<file path="src/rtl/sata_phy_pkg.sv">
// Shared types for the SATA PHY reset sequencer: FSM states, service phases
// and GTX line-rate codes.
package sata_phy_pkg;

  typedef enum logic [2:0] {
    LOCK,
    HOLD,
    WAIT,
    READY,
    TXPCS,
    RXRST,
    RATE
  } state_t;

  // Sub-phase of a serviced request: reset pulse, wait for GTX done, ack handshake.
  typedef enum logic [1:0] {
    PH_PULSE,
    PH_DONE,
    PH_ACK
  } phase_t;

  localparam logic [2:0] RATE_GEN1 = 3'd2;
  localparam logic [2:0] RATE_GEN2 = 3'd1;
  localparam logic [2:0] RATE_GEN3 = 3'd0;

endpackage

</file>
<file path="src/rtl/sata_pulse_timer.sv">
// Loadable down-counter: load N-1 to get a done flag on the N-th cycle after load.
module sata_pulse_timer #(
  parameter int CNT_W = 8
) (
  input  logic             clk,
  input  logic             rst,
  input  logic             i_load,
  input  logic [CNT_W-1:0] i_load_val,
  output logic             o_done
);

  logic [CNT_W-1:0] r_cnt;

  always_ff @(posedge clk or posedge rst) begin
    if (rst) begin
      r_cnt <= '0;
    end else if (i_load) begin
      r_cnt <= i_load_val;
    end else if (r_cnt != '0) begin
      r_cnt <= r_cnt - 1'b1;
    end
  end

  assign o_done = (r_cnt == '0);

endmodule

</file>
<file path="src/rtl/sata_phy_rst_seq.sv">
// SATA PHY reset/recalibration/rate-change sequencer between oob_ctrl and gtx_wrap.
// Optional SATA_PHY_RST_SEQ_DEBUG_EN adds debug_cnt (timeout retries, lock losses).
module sata_phy_rst_seq
  import sata_phy_pkg::*;
#(
  parameter int                   RST_HOLD_LEN = 8,
  parameter int                   PULSE_LEN    = 8,
  parameter int                   TIMEOUT_W    = 16,
  parameter logic [TIMEOUT_W-1:0] TIMEOUT      = 16'hffff,
  parameter int                   RATE_W       = 3
) (
  input  logic              clk,
  input  logic              rst,
  input  logic              cplllock,
  input  logic              usrpll_locked,
  input  logic              txresetdone,
  input  logic              rxresetdone,
  output logic              sata_rst,
  output logic              txuserrdy,
  output logic              rxuserrdy,
  output logic              gtx_ready,
  output logic              gtx_configured,
  input  logic              txpcsreset_req,
  output logic              txpcsreset,
  output logic              recal_tx_done,
  input  logic              rxreset_req,
  output logic              rxreset,
  output logic              rxreset_ack,
  input  logic              rate_req,
  input  logic [RATE_W-1:0] rate_sel,
  output logic [RATE_W-1:0] txrate,
  output logic [RATE_W-1:0] rxrate,
  input  logic              txratedone,
  input  logic              rxratedone,
  output logic              rate_ack
`ifdef SATA_PHY_RST_SEQ_DEBUG_EN
  ,
  output logic [15:0]       debug_cnt
`endif
);

  localparam logic [7:0]           HOLD_VAL  = 8'(RST_HOLD_LEN - 1);
  localparam logic [7:0]           PULSE_VAL = 8'(PULSE_LEN - 1);
  localparam logic [TIMEOUT_W-1:0] TO_VAL    = TIMEOUT - 1'b1;

  state_t            r_state, w_state_nx;
  phase_t            r_phase, w_phase_nx;
  logic              w_lock, w_in_rst, w_same, w_both;
  logic              w_hold_ld, w_hold_done, w_to_ld, w_to_done;
  logic              w_rate_ld, w_timeout_evt;
  logic [7:0]        w_hold_val;
  logic              r_gtx_ready, r_cfg, r_txrd, r_rxrd;
  logic [RATE_W-1:0] r_rate;

  assign w_lock = cplllock & usrpll_locked;
  assign w_same = (rate_sel == r_rate);
  assign w_both = (r_txrd | txratedone) & (r_rxrd | rxratedone);

  sata_pulse_timer #(.CNT_W(8)) u_hold_tmr (
    .clk        (clk),
    .rst        (rst),
    .i_load     (w_hold_ld),
    .i_load_val (w_hold_val),
    .o_done     (w_hold_done)
  );

  sata_pulse_timer #(.CNT_W(TIMEOUT_W)) u_to_tmr (
    .clk        (clk),
    .rst        (rst),
    .i_load     (w_to_ld),
    .i_load_val (TO_VAL),
    .o_done     (w_to_done)
  );

  always_ff @(posedge clk or posedge rst) begin
    if (rst) begin
      r_state <= LOCK;
      r_phase <= PH_PULSE;
    end else begin
      r_state <= w_state_nx;
      r_phase <= w_phase_nx;
    end
  end

  always_comb begin
    w_state_nx    = r_state;
    w_phase_nx    = r_phase;
    w_hold_ld     = 1'b0;
    w_hold_val    = HOLD_VAL;
    w_to_ld       = 1'b0;
    w_rate_ld     = 1'b0;
    w_timeout_evt = 1'b0;
    // Lock loss overrides everything, including a pending timeout.
    if (r_state != LOCK && !w_lock) begin
      w_state_nx = LOCK;
    end else begin
      case (r_state)
        LOCK: if (w_lock) begin
          w_state_nx = HOLD;
          w_hold_ld  = 1'b1;
        end
        HOLD: if (w_hold_done) begin
          w_state_nx = WAIT;
          w_to_ld    = 1'b1;
        end
        WAIT: begin
          if (txresetdone && rxresetdone) w_state_nx = READY;
          else if (w_to_done)             w_timeout_evt = 1'b1;
        end
        READY: begin
          if (rate_req) begin
            w_state_nx = RATE;
            w_phase_nx = PH_DONE;
            w_to_ld    = 1'b1;
            w_rate_ld  = 1'b1;
          end else if (rxreset_req || txpcsreset_req) begin
            w_state_nx = rxreset_req ? RXRST : TXPCS;
            w_phase_nx = PH_PULSE;
            w_hold_ld  = 1'b1;
            w_hold_val = PULSE_VAL;
          end
        end
        TXPCS, RXRST: begin
          case (r_phase)
            PH_PULSE: if (w_hold_done) begin
              w_phase_nx = PH_DONE;
              w_to_ld    = 1'b1;
            end
            PH_DONE: begin
              if ((r_state == TXPCS) ? txresetdone : rxresetdone) w_phase_nx = PH_ACK;
              else if (w_to_done)                                   w_timeout_evt = 1'b1;
            end
            default: if (!((r_state == TXPCS) ? txpcsreset_req : rxreset_req)) w_state_nx = READY;
          endcase
        end
        RATE: begin
          if (r_phase == PH_DONE) begin
            if (w_both)         w_phase_nx = PH_ACK;
            else if (w_to_done) w_timeout_evt = 1'b1;
          end else if (!rate_req) begin
            w_state_nx = READY;
          end
        end
        default: w_state_nx = LOCK;
      endcase
    end
    if (w_timeout_evt) begin
      w_state_nx = HOLD;
      w_hold_ld  = 1'b1;
      w_hold_val = HOLD_VAL;
    end
  end

  // Rate register and sticky ratedone captures; an unchanged rate counts as already done.
  always_ff @(posedge clk or posedge rst) begin
    if (rst) begin
      r_rate <= '0;
      r_txrd <= 1'b0;
      r_rxrd <= 1'b0;
    end else if (w_rate_ld) begin
      r_rate <= rate_sel;
      r_txrd <= w_same;
      r_rxrd <= w_same;
    end else if (r_state == RATE) begin
      r_txrd <= r_txrd | txratedone;
      r_rxrd <= r_rxrd | rxratedone;
    end
  end

  always_ff @(posedge clk or posedge rst) begin
    if (rst) begin
      r_gtx_ready <= 1'b0;
      r_cfg       <= 1'b0;
    end else begin
      r_gtx_ready <= txuserrdy & rxuserrdy & txresetdone & rxresetdone;
      r_cfg       <= r_cfg | (txuserrdy & rxuserrdy & txresetdone & rxresetdone);
    end
  end

  assign w_in_rst       = (r_state == LOCK) || (r_state == HOLD);
  assign sata_rst       = w_in_rst;
  assign txuserrdy      = !w_in_rst;
  assign rxuserrdy      = !w_in_rst && !(r_state == RXRST && r_phase == PH_PULSE);
  assign txpcsreset     = (r_state == TXPCS) && (r_phase == PH_PULSE);
  assign recal_tx_done  = (r_state == TXPCS) && (r_phase == PH_ACK);
  assign rxreset        = (r_state == RXRST) && (r_phase == PH_PULSE);
  assign rxreset_ack    = (r_state == RXRST) && (r_phase == PH_ACK);
  assign rate_ack       = (r_state == RATE) && (r_phase == PH_ACK);
  assign txrate         = r_rate;
  assign rxrate         = r_rate;
  assign gtx_ready      = r_gtx_ready;
  assign gtx_configured = r_cfg;

`ifdef SATA_PHY_RST_SEQ_DEBUG_EN
  logic [7:0] r_dbg_retry, r_dbg_loss;

  always_ff @(posedge clk or posedge rst) begin
    if (rst) begin
      r_dbg_retry <= '0;
      r_dbg_loss  <= '0;
    end else begin
      if (w_timeout_evt && r_dbg_retry != 8'hff)                    r_dbg_retry <= r_dbg_retry + 1'b1;
      if (r_state != LOCK && !w_lock && r_dbg_loss != 8'hff)       r_dbg_loss  <= r_dbg_loss + 1'b1;
    end
  end

  assign debug_cnt = {r_dbg_loss, r_dbg_retry};
`endif

endmodule

</file>
<file path="config.mk">
export PLATFORM = ihp-sg13g2
export DESIGN_NAME = sata_phy_rst_seq
export DESIGN_NICKNAME = d
export VERILOG_FILES = /design/src/rtl/sata_phy_pkg.sv /design/src/rtl/sata_pulse_timer.sv /design/src/rtl/sata_phy_rst_seq.sv
export SDC_FILE = /design/constraint.sdc
export NUM_CORES = 1
export LEC_CHECK = 0
export BUFFER_PORTS_ARGS = -buffer_cell sg13g2_buf_2
export CAP_MARGIN = 40
export CORE_UTILIZATION = 40
export DETAILED_ROUTE_END_ITERATION = 6
export PLACE_DENSITY = 0.71
export SYNTH_ARGS = -nofsm -noshare
export SYNTH_HDL_FRONTEND = slang
export SYNTH_SLANG_ARGS = --single-unit
export TNS_END_PERCENT = 30
</file>
<file path="constraint.sdc">
create_clock -name clk -period 2.76 [get_ports clk]
set_input_delay 0.276 -clock clk [delete_from_list [all_inputs] [get_ports clk]]
set_output_delay 0.276 -clock clk [all_outputs]
set_load 0.02 [all_outputs]
</file>
==> results by group <==
GRT
  – Initial antenna violation count: 0
  – Total GRT Usage: about 5.2%
  – Pin count of the biggest net entering global routing: 9
  – Global route overflow: 0
  – Vias in the first global route: roughly 1800
  – First-pass GRT wire length: about 10 mm

Routing
  – # DRC: 0
  – Vias per cell: around 6
  – Average wire per cell in the routed design: around 22 um
  – WL final: between 6 and 7 mm
  – Drt initial violations: 59
  – ANT nets after route: 0
  – Vias: roughly 1700
  – 1st-pass router iterations: 4

Timing
  – Worst hold margin: around 0.26 ns
  – Final critical-path share of the clock period: a little under three fifths
  – RSZ-0062 raised after global routing: false
  – Final Max Tran Viols: 0
  – # setup viols final: 0
  – Max-fanout violation count: 0
  – Clk_skew: 0.003486 ns
  – Setup Total Neg Slack: 0 ns
  – Worst-Margin Slew: between 0.4 and 0.5 ns
  – Minimum clock period: about 1.5 ns
  – Final Hold Fails: 0
  – Slew margin rel.: between 80 and 90%
  – Peak Freq: around 0.65 GHz

Critical path
  – CP Capture Type: register
  – Element type at the critical path start: register
  – R2R depth: 6
  – Crit-path max FO: 8
  – Critical path class: reg -> reg
  – CP required: around 2.9 ns
  – Critical Path AT: about 1.6 ns

Yosys
  – YS warnings: 1
  – Mean Syn Cell Area: ~16 um^2
  – Post-Synthesis Cells: roughly 240
  – Seq/Total Area, Yosys: 47.25%
  – Synth area leader: dfrbpq_1
  – Unique masters post-synth: 36
  – Cell area after synthesis: 0.003732 mm^2
  – Top cell type's share of synthesized area: a little under half
  – Synthesized Nets: 252
  – #FFs+latches synth: 36
  – Ranking of synthesized cells by area: dfrbpq_1 (47%), o21ai_1 (5.6%), nand2_1 (4.7%)

Cells and area
  – Fraction of layout instances using a drive strength above 1: approximately 18%
  – Most common cell after layout, fill and taps aside: dfrbpq_1
  – Most frequent cells in the layout: dfrbpq_1 (36), buf_2 (29), nand2_1 (24)
  – Util after Layout: 45.04%
  – Fill cells: about 570
  – N_diodes: 0
  – Area Growth Syn to Fin: 9.480%
  – Final nets: approximately 290

Clock tree
  – Sink Count: 36
  – Clock buffer count from CTS: 9
  – Post-CTS sizing: 0
  – Post-CTS setup buffers: 0
  – Worst skew pair latency: about 0.22 ns
  – CTS Root Cell: buf_4
  – Longest Clk Path Bufs: 2
  – CTS Hold Bufs: 0
  – H-tree levels: 3
  – CTS tree: built
  – CTS clk-pin slew, worst paths: 0.04 ns

Floorplan
  – Rows: 25
  – Core ar.: 0.009072 mm^2
  – Well Taps: 0
  – Die Area: 0.01732 mm^2
  – Initial core utilization: between 40% and 50%
  – DIE HEIGHT: roughly 130 um
  – Chip Width: between 100 and 150 um
  – Io pins: 30

Flow run
  – Max-Cap Viols: 0

Placed design
  – RePlAce Congestion: ~0.49
  – DPL Wire Length: roughly 4.6 mm
  – Buffers on Ports: 29

Worst hold path
  – Hold depth: 2
  – Hold Crit Class: in -> reg

Power
  – Power Dens Cells: 309.9 mW/mm^2
  – Leakage power total: about 330 nW
  – VDD IR max: ~0.0023 V

Outcome
  – Status: completed
[metal layers]
| metal | wire [um] | share of wire, % | global-route usage (%) |
|---|---|---|---|
| Metal5 | 0 | 0 | 0 |
| Metal4 | 73 | 1.2 | 0.1366 |
| Metal3 | 2632 | 44 | 8.272 |
| Metal2 | 3307 | 55 | 13.20 |
[power breakdown]
part	internal [mW]	switching, mW
registers	0.802	0.0527
logic	0.0816	0.0866
clock network	0.124	0.119
total	1.01	0.259
[registers in the layout, indices dropped and copies added (netlist names)]
signal            flops
r_state               3
gtx_ready             1
r_rxrd                1
rxrate                3
r_txrd                1
gtx_configured        1
u_hold_tmr.r_cnt      8
r_phase               2
u_to_tmr.r_cnt       16
[synth_stat cells]
| master | count |
|---|---|
| nand2_1 | 24 |
| or3_1 | 4 |
| or2_1 | 5 |
| nand3_1 | 10 |
| buf_8 | 1 |
| a22oi_1 | 2 |
| inv_2 | 1 |
| or4_1 | 1 |
| nand2b_1 | 6 |
| nor2b_2 | 1 |
| or2_2 | 2 |
| nor3_1 | 17 |
| a21oi_1 | 15 |
| a21oi_2 | 1 |
| nor4_2 | 2 |
| and2_1 | 8 |
| a21o_1 | 5 |
| xor2_1 | 5 |
| a21o_2 | 1 |
| dfrbpq_1 | 36 |
| nor2_1 | 19 |
| buf_1 | 5 |
| o21ai_1 | 23 |
| buf_4 | 5 |
| nor3_2 | 1 |
| nor2b_1 | 7 |
| inv_1 | 8 |
| nand2b_2 | 1 |
| mux2_1 | 4 |
| nand2_2 | 1 |
| and3_1 | 2 |
| xnor2_1 | 2 |
| nand4_1 | 5 |
| nand3b_1 | 5 |
| nor4_1 | 2 |
| buf_2 | 1 |
[worst paths after layout]
| check | start | endpoint | slack [ns] |
|---|---|---|---|
| min reg2reg | u_hold_tmr.r_cnt[7]$_DFFE_PP0P_ | u_hold_tmr.r_cnt[7]$_DFFE_PP0P_ | 0.31 |
| max in group asynchronous | rst | u_to_tmr.r_cnt[3]$_DFFE_PP0P_ | 1.76 |
| max reg2reg | r_state[1]$_DFFE_PP0P_ | u_to_tmr.r_cnt[1]$_DFFE_PP0P_ | 1.22 |
| min | rate_sel[1] | rxrate[1]$_DFFE_PP0P_ | 0.26 |
| min in group asynchronous | rst | rxrate[1]$_DFFE_PP0P_ | 0.38 |
| max | r_state[1]$_DFFE_PP0P_ | u_to_tmr.r_cnt[1]$_DFFE_PP0P_ | 1.22 |
[critical path, cell delays in order (launching register included)]
cell      delay [ns]
dfrbpq_1        0.26
nor2b_2         0.19
nand4_1         0.40
and2_1          0.18
buf_1           0.14
buf_1           0.17
nand3b_1        0.08
[final cells by class]
cell class,instances,area [um^2],share of cell area (%)
inverter,9,50.80,1.243
clock inverter,4,21.77,0.5329
timing repair buffer,40,342.9,8.393
sequential,36,1764,43.16
clock buffer,9,130.6,3.197
multi-input combinational,181,1776,43.47
[kinds of logic after synthesis]
logic type,count (synthesis),synth area share [%]
flops,36,47.25
mux,4,1.945
simple gates,123,30.63
buf+inv,21,5.153
compound gates,47,12.30
xor+xnor,7,2.722
[stage by stage]
| step | total power, mW | std cells | instance area, um^2 | worst slack, ns |
|---|---|---|---|---|
| 6_report | 1.266 | 279 | 4086 | 1.222 |
| 5_1_grt | 1.326 | 279 | 4086 | 1.114 |
| 4_1_cts | 1.277 | 279 | 4086 | 1.217 |
| 3_5_place_dp | 1.030 | 266 | 3934 | 1.191 |
| 3_3_place_gp | 1.023 | 266 | 3934 | 1.254 |
| 2_1_floorplan | 0.9789 | 238 | 3732 | 1.618 |
No activity file was read; power rests on OpenSTA's default activity.
